===== config.mk =====
export PLATFORM = asap7
export DESIGN_NAME = lif_neurons_axi4s
export DESIGN_NICKNAME = d
export VERILOG_FILES = /design/src/rtl/lif_neurons_axi4s_pkg.sv /design/src/rtl/lif_neurons_axi4s_neuron.sv /design/src/rtl/lif_neurons_axi4s.sv
export SDC_FILE = /design/constraint.sdc
export NUM_CORES = 1
export LEC_CHECK = 0
export ABC_AREA = 1
export BUFFER_PORTS_ARGS = -buffer_cell BUFx2_ASAP7_75t_R
export CORE_MARGIN = 1
export CORE_UTILIZATION = 55
export CORNER = TC
export DETAILED_ROUTE_END_ITERATION = 10
export MAX_ROUTING_LAYER = M5
export PLACE_DENSITY = 0.85
export SETUP_SLACK_MARGIN = 50.0
export SLEW_MARGIN = 20
export SYNTH_ARGS = -nofsm -noshare
export SYNTH_HDL_FRONTEND = slang
export SYNTH_SLANG_ARGS = --single-unit

===== constraint.sdc =====
# times in ps, capacitances in fF
create_clock -name clk -period 1710 [get_ports clk]
set_input_delay 171 -clock clk [delete_from_list [all_inputs] [get_ports clk]]
set_output_delay 171 -clock clk [all_outputs]
set_load 5 [all_outputs]

===== src/rtl/lif_neurons_axi4s_pkg.sv =====
// Shared widths, saturation bounds and helpers for the LIF neuron array.
package lif_neurons_axi4s_pkg;
   localparam int LANE_W = 16;
   localparam int ACC_W  = 18;
   localparam int REF_W  = 4;

   typedef logic signed [LANE_W-1:0] lane_t;
   typedef logic signed [ACC_W-1:0]  acc_t;
   typedef logic        [REF_W-1:0]  ref_t;

   localparam acc_t SAT_MAX = 18'sd32767;
   localparam acc_t SAT_MIN = -18'sd32768;

   function automatic acc_t sext(input lane_t x);
      return {{(ACC_W-LANE_W){x[LANE_W-1]}}, x};
   endfunction

   function automatic lane_t sat_lane(input acc_t a);
      if (a > SAT_MAX) return SAT_MAX[LANE_W-1:0];
      if (a < SAT_MIN) return SAT_MIN[LANE_W-1:0];
      return a[LANE_W-1:0];
   endfunction
endpackage


===== src/rtl/lif_neurons_axi4s_neuron.sv =====
// One leaky integrate-and-fire lane: membrane, leak, saturation, threshold, refractory.
module lif_neuron
   import lif_neurons_axi4s_pkg::*;
#(
   parameter lane_t THRESHOLD  = 16'sd1000,
   parameter int    LEAK_SHIFT = 4,
   parameter int    REFRACTORY = 2
) (
   input  logic  clk,
   input  logic  reset,
   input  logic  en,
   input  logic  lane_vld,
   input  lane_t cur,
   output logic  spike
);
   lane_t v;
   ref_t  ref_cnt;
   acc_t  sum;
   lane_t sat;
   logic  in_ref;

   always_comb begin
      sum    = sext(v) - sext(v >>> LEAK_SHIFT) + (lane_vld ? sext(cur) : '0);
      sat    = sat_lane(sum);
      in_ref = (ref_cnt != '0);
      spike  = !in_ref && (sat >= THRESHOLD);
   end

   // State moves only on accepted beats, so a stalled stream does not leak.
   always_ff @(posedge clk) begin
      if (reset) begin
         v       <= '0;
         ref_cnt <= '0;
      end else if (en) begin
         if (in_ref) begin
            v       <= '0;
            ref_cnt <= ref_cnt - ref_t'(1);
         end else if (spike) begin
            v       <= '0;
            ref_cnt <= ref_t'(REFRACTORY);
         end else begin
            v       <= sat;
         end
      end
   end
endmodule


===== src/rtl/lif_neurons_axi4s.sv =====
// AXI4-Stream wrapper: one timestep per accepted beat, registered spike vector out.
module lif_neurons_axi4s
   import lif_neurons_axi4s_pkg::*;
#(
   parameter int    NUM_NEURONS = 8,
   parameter lane_t THRESHOLD   = 16'sd1000,
   parameter int    LEAK_SHIFT  = 4,
   parameter int    REFRACTORY  = 2
) (
   input  logic                          clk,
   input  logic                          reset,
   input  logic [NUM_NEURONS*LANE_W-1:0] s_axis_tdata,
   input  logic [NUM_NEURONS-1:0]        s_axis_tvalid,
   output logic                          s_axis_tready,
   output logic [NUM_NEURONS-1:0]        m_axis_tdata,
   output logic [15:0]                   m_axis_tstep,
   output logic                          m_axis_tvalid,
   input  logic                          m_axis_tready
);
   logic [NUM_NEURONS-1:0] spikes;
   logic [15:0]            tstep_cnt;
   logic                   accept;

   assign s_axis_tready = !m_axis_tvalid || m_axis_tready;
   assign accept        = (|s_axis_tvalid) && s_axis_tready;

   for (genvar i = 0; i < NUM_NEURONS; i++) begin : gen_lane
      lif_neuron #(
         .THRESHOLD (THRESHOLD),
         .LEAK_SHIFT(LEAK_SHIFT),
         .REFRACTORY(REFRACTORY)
      ) u_neuron (
         .clk     (clk),
         .reset   (reset),
         .en      (accept),
         .lane_vld(s_axis_tvalid[i]),
         .cur     (s_axis_tdata[LANE_W*i +: LANE_W]),
         .spike   (spikes[i])
      );
   end

   // Accept overrides drain so a same-cycle handshake reloads without a bubble.
   always_ff @(posedge clk) begin
      if (reset) begin
         m_axis_tvalid <= 1'b0;
         m_axis_tdata  <= '0;
         m_axis_tstep  <= '0;
         tstep_cnt     <= '0;
      end else if (accept) begin
         m_axis_tvalid <= 1'b1;
         m_axis_tdata  <= spikes;
         m_axis_tstep  <= tstep_cnt;
         tstep_cnt     <= tstep_cnt + 16'd1;
      end else if (m_axis_tready) begin
         m_axis_tvalid <= 1'b0;
      end
   end
endmodule


== Yosys cells after proc, flatten, opt, wreduce, memory -nomap -nowiden ==
Index checks and enable logic that the tools add are counted.
Widths: inputs -> output; s select.

* Flip-flop bits (word level): 201
* Input port bits: 139
* Logic and storage cells: 212
* Output and inout port bits: 26

* Reduce and logical (&&, ||, !) cells: 45
* $lt $le $gt $ge: 24
* Mux-type cells: 98
* Add/sub/neg operators: 25

{| class="wikitable"
|+ Operator list
! operator !! number
|-
| $mux 16 || 48
|-
| $add 18x18->18 || 8
|-
| $gt 18x16->1 const B || 8
|-
| $lt 18x16->1 const B || 8
|-
| $mux 18 || 8
|-
| $sub 16x12->17 || 8
|-
| $ge 16x11->1 const B || 8
|-
| $mux 4 || 16
|-
| $reduce_bool 4->1 || 8
|-
| $sub 4x1->4 const B || 8
|-
| $mux 1 || 26
|-
| $reduce_bool 2->1 || 9
|-
| $add 16x1->16 const B || 1
|-
| $reduce_and 2->1 || 8
|-
| $logic_and 1x1->1 || 9
|-
| $logic_not 1->1 || 9
|-
| $reduce_or 8->1 || 1
|-
| $logic_or 1x1->1 || 1
|}

== Logic depth before layout (Yosys ltp) ==
Gate-level depths: netlist (run 1).

* Depth in word-level cells: 11
* Mapped depth: 32
* Mapped depth without buffers: 30

== By module ==
A second synthesis (run 1) with hierarchy kept.

* Cells, all modules: 4733
* Area, all modules: 502.077 um2

{| class="wikitable"
|+ Modules (own cells, without submodules)
! module !! area an instance (um2) !! seq. area each (um2) !! times used !! cells an instance
|-
| lif_neuron (gen_lane[0].u_neuron ...) || 59.020 || 5.832 || 7 || 562
|-
| lif_neuron (gen_lane[4].u_neuron) || 59.180 || 5.832 || 1 || 561
|-
| lif_neurons_axi4s || 29.758 || 11.956 || 1 || 238
|}

== Worst setup path after synthesis (run 1) ==
Ideal clock, no wire load.

* Kind: input to register
* From: input s_axis_tvalid[1]
* To: register gen_lane[1].u_neuron.v[13]
* Arrival: 855.2 ps
* Data required time: 1688.5 ps
* Path slack: 833.3 ps
* Buffers on the path: 4
* Stages on the path: 25
* Path through: BUFx2 BUFx2 AND3x1 FAx1 FAx1 MAJx2 OA21x2 OAI21x1 AOI21x1 NAND2x1 NOR2x1 NAND2x1 NAND3x1 INVx1 FAx1 AND2x2 INVx1 OAI21x1 OAI21x1 NOR2x1 OAI21x1 BUFx6f BUFx6f NAND3x1 AOI21x1

* Cells in the longest elaborated chain, start to end: 11

{| class="wikitable"
|+ Ends and longest elaborated chain
! what !! RTL line !! RTL
|-
| start, declared || lif_neurons_axi4s.sv:13 || <nowiki>input logic [NUM_NEURONS-1:0] s_axis_tvalid,</nowiki>
|-
| $mux 18 || lif_neurons_axi4s_neuron.sv:23 || <nowiki>sum = sext(v) - sext(v >>> LEAK_SHIFT) + (lane_vld ? sext(cur) : '0);</nowiki>
|-
| $add 18x18->18 || lif_neurons_axi4s_neuron.sv:23 ||
|-
| $lt 18x16->1 || lif_neurons_axi4s_pkg.sv:20 || <nowiki>if (a < SAT_MIN) return SAT_MIN[LANE_W-1:0];</nowiki>
|-
| $mux 1 (2 in a row) || lif_neurons_axi4s_pkg.sv:20 ||
|-
| $mux 16 || lif_neurons_axi4s_pkg.sv:21 || <nowiki>return a[LANE_W-1:0];</nowiki>
|-
| $mux 16 || lif_neurons_axi4s_pkg.sv:20 ||
|-
| $ge 16x11->1 || lif_neurons_axi4s_neuron.sv:26 || <nowiki>spike = !in_ref && (sat >= THRESHOLD);</nowiki>
|-
| $logic_and 1x1->1 || lif_neurons_axi4s_neuron.sv:26 ||
|-
| $mux 16 || lif_neurons_axi4s_neuron.sv:38 || <nowiki>end else if (spike) begin</nowiki>
|-
| $mux 16 || lif_neurons_axi4s_neuron.sv:35 || <nowiki>if (in_ref) begin</nowiki>
|-
| end signal, assigned || lif_neurons_axi4s_neuron.sv:42 || <nowiki>v <= sat;</nowiki>
|-
| end, declared || lif_neurons_axi4s_neuron.sv:16 || <nowiki>lane_t v;</nowiki>
|}

Parallel ways exist; a longest one is shown, timed or not. The select of a mux whose other input is x is not followed.
A chain may end at the register's enable or synchronous reset.

== Worst setup path after layout (run 1) ==
* From: register gen_lane[1].u_neuron.v[4]
* To: register gen_lane[1].u_neuron.ref_cnt[1]

* Cells in the longest elaborated chain, start to end: 11

{| class="wikitable"
|+ Ends and longest elaborated chain
! what !! RTL line !! RTL
|-
| $sub 16x12->17 * || lif_neurons_axi4s_neuron.sv:23 ||
|-
| $add 18x18->18 * || lif_neurons_axi4s_neuron.sv:23 ||
|-
| $lt 18x16->1 || lif_neurons_axi4s_pkg.sv:20 ||
|-
| $mux 1 (2 in a row) || lif_neurons_axi4s_pkg.sv:20 ||
|-
| $mux 16 || lif_neurons_axi4s_pkg.sv:21 ||
|-
| $mux 16 * || lif_neurons_axi4s_pkg.sv:20 ||
|-
| $ge 16x11->1 * || lif_neurons_axi4s_neuron.sv:26 ||
|-
| $logic_and 1x1->1 * || lif_neurons_axi4s_neuron.sv:26 ||
|-
| $reduce_bool 2->1 (no source line) * || - ||
|-
| $reduce_and 2->1 (no source line) * || - ||
|-
| end signal, assigned || lif_neurons_axi4s_neuron.sv:37 || <nowiki>ref_cnt <= ref_cnt - ref_t'(1);</nowiki>
|-
| end signal, assigned || lif_neurons_axi4s_neuron.sv:40 || <nowiki>ref_cnt <= ref_t'(REFRACTORY);</nowiki>
|-
| end, declared || lif_neurons_axi4s_neuron.sv:17 || <nowiki>ref_t ref_cnt;</nowiki>
|}

Every way passes the cells marked *; elsewhere a longest branch is shown, timed or not. The select of a mux whose other input is x is not followed.

==> impl_results.md, run 1 <==
- Yosys warns: 1
- Status: finished clean
- Path type of the worst setup path: flip-flop to flip-flop
- Crit path required time: approximately 1800 ps
- Total GRT Usage: ~15%
- Synth Flop Type: DFFHQNx1
- Synth Instances: 4531
- Max-cap violations: 0
- Design area: 492 sq um
- Final #Nets: 4774
- Avg Vias per Cell: 7.28
- RR Endpoint: gen_lane[1].u_neuron.ref_cnt[1]
- Clk slew on worst S/H paths: roughly 16 ps
- Largest net degree at the start of global routing: between 80 and 90
- CP Capture Type: flip-flop
- Vias in the first global route: 33100
- Synth unique cells: 39
- I/O pin count: 165
- Total Neg Setup Slack: 0 ps
- Area grow syn2layout: 3.35%
- TritonCTS Buffers: 14
- Clk buf depth: 3
- DR iter-0 viols: 388
- Die Ht: 31.4 um
- Clock Latency Late Sink: 84 ps
- First drt pass iteration count: 7
- Post-CTS sizing: 0
- Hold Crit Class: flip-flop to flip-flop
- CP arrival: between 1000 and 1500 ps
- Synthesized cell area: about 480 sq um
- Clock Sinks: 201
- Finished Core Util: 57.4%
- Final Skew: 7.28 ps
- Share of cells above drive strength 1: between 10% and 20%
- Critical path launch point: gen_lane[1].u_neuron.v[4]
- Commonest non-fill, non-tap cells in the layout: 776 x INVx1, 663 x NAND2x1, 640 x AOI21x1
- RSZ-0062 raised after global routing: false
- Port bufs: 164
- CTS root buffer: BUFx8
- Final hold vios: 0
- Worst setup path end: gen_lane[1].u_neuron.ref_cnt[1]
- Antenna Diode Count: 0
- Final max-slew violation count: 0
- Flop2flop setup slack: 743 ps
- Mapped Nets: 4711
- Routed Antenna Nets: 0
- Hold-critical path depth: 1
- CTS HTree Levels: 1
- Placed inst area: 486 sq um
- Hold_sp: m_axis_tstep[14]
- DP Wirelength: 8080 um
- Fin crit period: about 970 ps
- DIE WIDTH: 31.4 um
- First-pass GRT wire length: 15600 um
- Core Region: between 800 and 900 sq um
- Final setup fails: 0
- Grt total ovfl: 0
- Max FO, Critical Path: 17
- Placer Congestion: 0.677
- Reg-to-Reg Start: gen_lane[1].u_neuron.v[4]
- Max Freq: between 1 and 1.5 GHz
- Postcts setup bufs: 0
- Die area: between 900 and 1000 sq um
- Fin crit share: 56.6%
- Syn Area/Cell: 0.105 sq um
- Synth Register Bits: 201
- Starting density of the core: 55.5%
- Drt wl/cell: 1.96 um
- DRC viols: 0
- Hold Buf Count CTS: 0
- Max_slew headroom: about 14%
- CTS tree: done
- FFs w/ async S/R, synth: 0%
- Via count: 35461
- CP startpoint kind: flip-flop
- Leading cell type in the layout, fill and taps excluded: INVx1
- Cell count of the worst reg-to-reg path: 25
- Rows: between 100 and 150
- Seq/Total Area, Yosys: 12.3%
- Worst-Margin Slew: 276 ps
- Drt total wl: 9570 um
[sequential cells by signal, indices dropped and copies added (netlist names)]
register	flops
gen_lane.u_neuron.v	128
gen_lane.u_neuron.ref_cnt	32
m_axis_tstep	16
tstep_cnt	16
m_axis_tdata	8
m_axis_tvalid	1
[cell type report]
cell class,instances,area [sq um]
Tap cell,271,7.90
Clock buffer,19,4.93
Multi-Input combinational cell,3407,371
Inverter,798,35.3
Clock inverter,2,0.175
Sequential cell,201,58.6
Timing Repair Buffer,172,13.4
Fill cell,4424,365
[metal layers]
layer / track usage [%] / part of all wire [%] / vias to the layer above / wire length (um)
M7: - / 0 / - / 0
M6: - / 0 / 0 / 0
M5: 1.38 / 1.8 / 0 / 175
M4: 1.62 / 9.1 / 146 / 874
M3: 24.7 / 51 / 1678 / 4830
M2: 28.0 / 38 / 19229 / 3680
M1: - / - / 14408 / -
[worst min path at each step]
stage | end | slack, ps
floorplan | m_axis_tstep[11] | 51
finish | m_axis_tstep[14] | 54
global route | m_axis_tstep[14] | 56
detailed placement | m_axis_tstep[14] | 54
CTS | m_axis_tstep[14] | 54
global placement | m_axis_tstep[13] | 53
[through the flow]
stage,setup WS (ps),cells,hold slack [ps]
floorplan,833,4531,51.4
global placement,730,4847,53.1
detailed placement,716,4847,54.1
CTS,750,4868,54.1
global route,698,4870,56.2
finish,743,4870,53.6
[Yosys cell counts, types with 2 or more instances]
| cell type | instances | area (sq um) |
|---|---|---|
| AOI21x1 | 640 | 74.6 |
| OR2x2 | 41 | 3.59 |
| OAI21x1 | 481 | 56.1 |
| OA211x2 | 11 | 1.28 |
| AOI22x1 | 6 | 0.875 |
| NAND3x1 | 146 | 23.4 |
| XOR2x2 | 134 | 21.5 |
| MAJx2 | 12 | 1.57 |
| AND2x2 | 234 | 20.5 |
| NOR2x2 | 11 | 1.60 |
| AND3x1 | 54 | 4.72 |
| AND2x4 | 3 | 0.437 |
| NAND2x1 | 663 | 58.0 |
| BUFx4f | 7 | 0.816 |
| INVx2 | 18 | 1.05 |
| BUFx3 | 18 | 1.57 |
| INVx3 | 2 | 0.146 |
| XNOR2x1 | 2 | 0.350 |
| NOR2x1 | 511 | 44.7 |
| NAND2x2 | 13 | 1.90 |
| BUFx6f | 9 | 1.31 |
| INVx1 | 778 | 34.0 |
| AO21x1 | 111 | 9.71 |
| OR3x1 | 36 | 3.15 |
| AO22x1 | 3 | 0.394 |
| XNOR2x2 | 95 | 15.2 |
| OR4x1 | 2 | 0.204 |
| OAI22x1 | 3 | 0.437 |
| OA21x2 | 109 | 11.1 |
| BUFx2 | 89 | 6.49 |
| FAx1 | 41 | 8.37 |
| AOI211x1 | 11 | 1.92 |
| DFFHQNx1 | 201 | 58.6 |
| NOR3x1 | 31 | 4.97 |
[cells by family (layout without fill, tap and decap cells)]
group | after synthesis | in the layout | share of synthesized area [%]
buffers and inverters | 923 | 991 | 9.63
adder cells (fa/ha/maj) | 53 | 53 | 2.09
flip-flops | 201 | 201 | 12.3
AO/OA/AOI/OAI | 1376 | 1376 | 32.9
AND/OR/NAND/NOR | 1746 | 1746 | 35.2
XOR/XNOR | 232 | 232 | 7.83
[critical path, cell delays in order (launching register included)]
cell      delay, ps
DFFHQNx1         72
NOR2x1           26
FAx1             43
INVx1            34
FAx1             51
NOR2x1           29
OAI21x1          33
NAND3x1          23
NAND3x1          26
AOI21x1          19
NOR2x1           30
OAI21x1          23
NOR2x1           25
NAND2x1          22
NAND3x1          39
INVx1            23
FAx1             87
AND2x2           42
INVx1            57
OAI21x1          34
OAI21x1          25
NOR2x1           18
OAI21x1          99
AOI21x1          35
NAND2x1          21
AOI21x1          11
Power of run 1 is left out: the tool's default activity adds up to more than one toggle a clock period on the data nets, which glitch-free logic cannot reach.
==> run 2: changes to the inputs <==
--- a/config.mk
+++ b/config.mk
@@ -5,14 +5,14 @@
 export SDC_FILE = /design/constraint.sdc
 export NUM_CORES = 1
 export LEC_CHECK = 0
-export ABC_AREA = 1
+export ABC_AREA = 0
 export BUFFER_PORTS_ARGS = -buffer_cell BUFx2_ASAP7_75t_R
 export CORE_MARGIN = 1
 export CORE_UTILIZATION = 55
 export CORNER = TC
 export DETAILED_ROUTE_END_ITERATION = 10
 export MAX_ROUTING_LAYER = M5
-export PLACE_DENSITY = 0.85
+export PLACE_DENSITY = 0.88
 export SETUP_SLACK_MARGIN = 50.0
 export SLEW_MARGIN = 20
 export SYNTH_ARGS = -nofsm -noshare
==> constraint.sdc (replaced) <==
# times in ps, capacitances in fF
create_clock -name clk -period 890 [get_ports clk]
set_input_delay 89 -clock clk [delete_from_list [all_inputs] [get_ports clk]]
set_output_delay 89 -clock clk [all_outputs]
set_load 5 [all_outputs]
==> run 2 against run 1 <==
Maximum frequency grew 13%. Synthesized cell count shrank 28%. Wire length down 14%. Critical path depth did not move. Cell area shrank 17%. First-iteration DRC count up 97%. Core utilization is 1.1 points higher. Sequential cell count stayed put. Hold slack better by 5.0 ps. Setup slack worse by 710 ps. Area after synthesis down 18%. Critical path type unchanged.
==> impl_results.md, run 2 <==
- Mapped Nets: 3459 (-27%)
- Share of the synthesized area in the top cell type: 15.1% (-0.61 points)
- Core Region: 702 sq um (-18%)
- CTS root buffer: BUFx8
- Vias in the first global route: 26975 (-19%)
- Largest area contributor in the synthesized netlist: DFFHQNx1
- Clock Latency Late Sink: 85 ps (about the same)
- Top cell by count, worst path: FAx1
- Commonest non-fill, non-tap cells in the layout: 341 x AND2x2, 243 x INVx1, 237 x XNOR2x2
- Fin crit share: 96.4% (+40 points)
- Area grow syn2layout: 5.56%
- Max FO, Critical Path: 6 (-11)
- Die Ht: 28.6 um (-9.0%)
- First-pass GRT wire length: 13000 um (-17%)
- Final #Nets: 3563 (-25%)
- Largest register FFs: 128 (unchanged)
- CP arrival: 926 ps (-113 ps)
- Placer Congestion: 0.670 (-1.0%)
- Final setup fails: 0 (unchanged)
- Max_slew headroom: 29.7% (+16 points)
- M2 WL: 3050 um (-17%)
- Max-cap violations: 0 (unchanged)
- Share of cells above drive strength 1: 45.8% (+27 points)
- Most common cell in the netlist: AND2x2
- I/O pin count: 165 (unchanged)
- M3 WL: 4200 um (-13%)
- Routed Antenna Nets: 0 (unchanged)
- Total Neg Setup Slack: 0 ps (unchanged)
- Status: finished clean
- Path type of the worst setup path: flip-flop to flip-flop
- Final hold vios: 0 (unchanged)
- Synthesized cell area: 389 sq um (-18%)
- Total GRT Usage: 15.0% (-0.096 points)
- Fin crit period: 858 ps (-109 ps)
- Synth Register Bits: 201 (unchanged)
- Drt wl/cell: 2.25 um (+15%)
- Final max-slew violation count: 0 (unchanged)
- Largest net degree at the start of global routing: 79 (-6.0%)
- CTS HTree Levels: 1 (unchanged)
- Most flop-heavy register: gen_lane.u_neuron.v
- DRC viols: 0 (unchanged)
- Crit path depth: 25 (unchanged)
- DIE WIDTH: 28.6 um (-9.0%)
- Hold-critical path depth: 1 (unchanged)
- Syn Area/Cell: 0.119 sq um (+13%)
- Max Freq: 1.17 GHz (+13%)
- Worst-Margin Slew: 225 ps (-50.8 ps)
- Yosys warns: 1 (unchanged)
- CP max stage cell: FAx1
- Avg Vias per Cell: 8.25 (+13%)
- Synth Instances: 3279 (-28%)
- CP startpoint kind: flip-flop
- Starting density of the core: 55.4% (-0.13 points)
- Top flop regs: gen_lane.u_neuron.v x128, gen_lane.u_neuron.ref_cnt x32
- CTS tree: done
- Clock Sinks: 201 (unchanged)
- TritonCTS Buffers: 14 (unchanged)
- Delay-heaviest family, CP: simple AND/OR/NAND/NOR gates
- M4 wire length: 785 um (-10%)
- Max incr delay on CP: 61 ps (-38 ps)
- Hold Crit Class: flip-flop to flip-flop
- Via count: 29979 (-15%)
- Top cells by count, synth: 342 x AND2x2, 250 x INVx1, 237 x XNOR2x2, 227 x NAND2x1, 201 x DFFHQNx1
- First drt pass iteration count: 4 (-3)
- Antenna Diode Count: 0 (unchanged)
- DR iter-0 viols: 764 (+97%)
- Synth unique cells: 51 (+31%)
- RSZ-0062 raised after global routing: true
- Clk slew on worst S/H paths: 16 ps (about the same)
- Finished Core Util: 58.5% (+1.1 points)
- Clk buf depth: 3 (unchanged)
- Synth Flop Type: DFFHQNx1
- Cell count of the worst reg-to-reg path: 25 (unchanged)
- CP bufs+invs: 3 (unchanged)
- Die area: 817 sq um (-17%)
- Grt total ovfl: 0 (unchanged)
- Final Skew: 7.88 ps (+0.597 ps)
- FFs w/ async S/R, synth: 0% (unchanged)
- Seq/Total Area, Yosys: 15.1% (+2.8 points)
- Area contributors post-synth: DFFHQNx1 15%, XNOR2x2 9.8%, AND2x2 7.7%
- Rows: 98 (-9.3%)
- DP Wirelength: 6320 um (-22%)
- Drt total wl: 8180 um (-14%)
- Crit path required time: 958 ps (-824 ps)
- CP Capture Type: flip-flop
- Leading cell type in the layout, fill and taps excluded: AND2x2
- Port bufs: 164 (unchanged)
run 2: cell type report:
type                       instances  area (sq um)
clock buffer                      20          5.32
clock inverter                     3         0.773
fill                            3512           291
inverter                         253          11.3
multi-input combinational       2650           306
sequential                       201          58.6
tap                              246          7.17
timing repair buffer             263          20.7
run 2: kinds of logic after synthesis:
kind of cell	after synthesis	share of synthesized area, %
fa+ha+maj	107	4.38
xor+xnor	344	14.2
buf+inv	433	6.41
simple gates	1228	29.1
flops	201	15.1
compound gates	966	30.8
run 2: per-stage QoR:
step	hold slack, ps	worst slack [ps]	instances	instance area (sq um)
finish	58.5	32.0	3636	410
global route	60.8	-0.140	3636	410
CTS	58.8	31.5	3606	407
detailed placement	58.1	-11.6	3560	399
global placement	57.5	3.08	3560	399
floorplan	55.0	-10.1	3279	389
run 2: what timing repair did:
item,in CTS,in global routing
pin swaps,26,22
resized for setup,5,14
cloned,3,2
setup buffers,20,28
hold buffers,0,0
setup endpoints to repair,87,118
run 2: path summary, 6_finish.rpt:
| kind | from | end | slack, ps |
|---|---|---|---|
| setup / recovery | gen_lane[2].u_neuron.v[4] | gen_lane[2].u_neuron.v[7] | 32 |
| hold / removal | gen_lane[7].u_neuron.ref_cnt[3] | gen_lane[7].u_neuron.ref_cnt[3] | 59 |
| setup reg to reg | gen_lane[2].u_neuron.v[4] | gen_lane[2].u_neuron.v[7] | 32 |
| hold reg to reg | gen_lane[7].u_neuron.ref_cnt[3] | gen_lane[7].u_neuron.ref_cnt[3] | 59 |
run 2: layer usage:
| layer | global-route usage (%) | vias to the layer above | part of all wire [%] |
|---|---|---|---|
| M1 | - | 11762 | - |
| M2 | 27.3 | 16378 | 37 |
| M3 | 25.1 | 1660 | 51 |
| M4 | 1.62 | 179 | 9.6 |
| M5 | 1.28 | 0 | 1.7 |
| M6 | - | 0 | 0 |
| M7 | - | - | 0 |
Power of run 2 is left out for the same reason.
==> run 3: changes to the inputs <==
--- a/config.mk
+++ b/config.mk
@@ -12,7 +12,7 @@
 export CORNER = TC
 export DETAILED_ROUTE_END_ITERATION = 10
 export MAX_ROUTING_LAYER = M5
-export PLACE_DENSITY = 0.88
+export PLACE_DENSITY_LB_ADDON = 0.25
 export SETUP_SLACK_MARGIN = 50.0
 export SLEW_MARGIN = 20
 export SYNTH_ARGS = -nofsm -noshare
==> run 3 against run 2 <==
Clock-buffer cell count unchanged. Cell area increased by 0.12%. Final cell count increased by 0.11%. Critical path depth unchanged. Clock skew increased by 2.1 ps. Non-clock buffer count increased by 5. Wire length increased by 2.3%. Die area unchanged. First-iteration DRC count decreased by 15%.
==> impl_results.md, run 3 (synthesis gave the netlist of run 2 again) <==
- Status: finished clean
- Max FO, Critical Path: 6 (unchanged)
- Total GRT Usage: 15.3% (+0.35 points)
- Flop2flop setup slack: 42 ps (+10 ps)
- Final hold vios: 0 (unchanged)
- Max_slew headroom: 28.8% (-0.81 points)
- CP arrival: 917 ps (-9 ps)
- DRC viols: 0 (unchanged)
- Drt total wl: 8370 um (+2.3%)
- Fin crit period: 848 ps (-9.68 ps)
- I/O pin count: 165 (unchanged)
- Port bufs: 164 (unchanged)
- DP Wirelength: 6640 um (+5.1%)
- Rows: 98 (unchanged)
- Crit path required time: 959 ps (about the same)
- Via count: 29910 (-0.23%)
- Area grow syn2layout: 5.69%
- CP Capture Type: flip-flop
- Fin crit share: 95.3% (-1.1 points)
- First-pass GRT wire length: 13200 um (+2.0%)
- Hold endpoint: gen_lane[7].u_neuron.ref_cnt[3]
- Vias in the first global route: 27540 (+2.1%)
- Die area: 817 sq um (unchanged)
- Largest net degree at the start of global routing: 85 (+7.6%)
- Hold_sp: gen_lane[7].u_neuron.ref_cnt[3]
- Final Skew: 10.0 ps (+2.14 ps)
- Antenna Diode Count: 0 (unchanged)
- Leading cell type in the layout, fill and taps excluded: AND2x2
- CP bufs+invs: 3 (unchanged)
- CTS tree: done
- Clock Latency Late Sink: 86 ps (about the same)
- Max incr delay on CP: 62 ps (about the same)
- Drt wl/cell: 2.30 um (+2.2%)
- Largest register FFs: 128 (unchanged)
- Routed Antenna Nets: 0 (unchanged)
- Max-cap violations: 0 (unchanged)
- RSZ-0062 raised after global routing: true
- Core Region: 702 sq um (unchanged)
- Worst-Margin Slew: 228 ps (+2.59 ps)
- Die Ht: 28.6 um (unchanged)
- Hold Crit Class: flip-flop to flip-flop
- Final #Nets: 3566 (+0.084%)
- Commonest non-fill, non-tap cells in the layout: 340 x AND2x2, 244 x INVx1, 237 x XNOR2x2
- Avg Vias per Cell: 8.22 (-0.34%)
- TritonCTS Buffers: 14 (unchanged)
- Critical path launch point: gen_lane[2].u_neuron.v[4]
- Top cell by count, worst path: FAx1
- Most flop-heavy register: gen_lane.u_neuron.v
- Clock Sinks: 201 (unchanged)
- Clk slew on worst S/H paths: 17 ps (+2 ps)
- CP startpoint kind: flip-flop
- CTS root buffer: BUFx8
- Starting density of the core: 55.4% (unchanged)
- CP max stage cell: FAx1
- Hold-critical path depth: 1 (unchanged)
- Delay-heaviest family, CP: simple AND/OR/NAND/NOR gates
- Path type of the worst setup path: flip-flop to flip-flop
- Share of cells above drive strength 1: 45.8% (+0.064 points)
- Reg-to-Reg Start: gen_lane[2].u_neuron.v[4]
- RR Endpoint: gen_lane[2].u_neuron.v[2]
- Clk buf depth: 3 (unchanged)
- DR iter-0 viols: 653 (-15%)
- Max Freq: 1.18 GHz (+1.1%)
- Placer Congestion: 0.686 (+2.3%)
- Finished Core Util: 58.5% (+0.073 points)
- DIE WIDTH: 28.6 um (unchanged)
- Final max-slew violation count: 0 (unchanged)
- Grt total ovfl: 0 (unchanged)
- CTS HTree Levels: 1 (unchanged)
- Cell count of the worst reg-to-reg path: 25 (unchanged)
- Top flop regs: gen_lane.u_neuron.v x128, gen_lane.u_neuron.ref_cnt x32
- First drt pass iteration count: 4 (unchanged)
- Final setup fails: 0 (unchanged)
run 3: cell count changes in the layout (fill, tap and decap cells not counted), moves of 2 or more:
| cell | before | now |
|---|---|---|
| BUFx6f | 2 | 6 |
| CKINVDCx11 | 0 | 2 |
| CKINVDCx6p67 | 2 | 0 |
| NOR2x1 | 113 | 115 |
| NOR2x2 | 3 | 1 |
| OA211x2 | 128 | 126 |
run 3: routing by layer:
metal,wire length (um),global-route usage [%],vias to the layer above,share of wire [%]
M1,-,-,11765,-
M2,3170,27.3,16573,38
M3,4430,26.3,1426,53
M4,623,1.35,146,7.4
M5,146,1.48,0,1.7
M6,0,-,0,0
M7,0,-,-,0
run 3: worst register-to-register path: cells and delay by family, from the launching register on:
kind	cells	stage delay (ps)
buffers and inverters	3	52
AO/OA/AOI/OAI	7	196
flip-flops	1	57
adder cells (fa/ha/maj)	6	250
AND/OR/NAND/NOR	9	277
run 3: worst max-delay path by stage:
| stage | endpoint | slack (ps) | cells past startpoint |
|---|---|---|---|
| after global placement | gen_lane[2].u_neuron.v[2] | -1 | 25 |
| after detailed placement | gen_lane[2].u_neuron.v[2] | -14 | 25 |
| after floorplan | gen_lane[2].u_neuron.v[10] | -10 | 27 |
| after global routing | gen_lane[2].u_neuron.v[2] | 13 | 25 |
| final | gen_lane[2].u_neuron.v[2] | 42 | 25 |
| after CTS | gen_lane[2].u_neuron.v[5] | 42 | 25 |
run 3: metrics by stage:
step           worst slack [ps]  hold slack (ps)  cell area, sq um  setup TNS (ps)  cells
2_1_floorplan             -10.1             55.0               389           -96.0   3279
6_report                   41.6             56.6               411               0   3640
5_1_grt                    12.5             59.8               411               0   3640
4_1_cts                    42.2             57.1               407               0   3601
3_5_place_dp              -14.1             57.0               399            -149   3558
3_3_place_gp              -1.38             57.2               399           -6.43   3558
run 3: area by class of cell:
| cell class | instances | area [sq um] |
|---|---|---|
| Inverter | 253 | 11.3 |
| Timing Repair Buffer | 268 | 21.4 |
| Fill cell | 3776 | 291 |
| Multi-Input combinational cell | 2648 | 306 |
| Tap cell | 246 | 7.17 |
| Sequential cell | 201 | 58.6 |
| Clock inverter | 4 | 0.948 |
| Clock buffer | 20 | 5.21 |
run 3: what timing repair did:
item                                   CTS  global route
setup buffers                           17            37
cloned                                   2             2
hold buffers                             0             0
endpoints found under the hold margin    0             0
setup endpoints to repair               87           112
pin swaps                               17            33
resized for setup                        8            15
Power of run 3 is left out for the same reason.
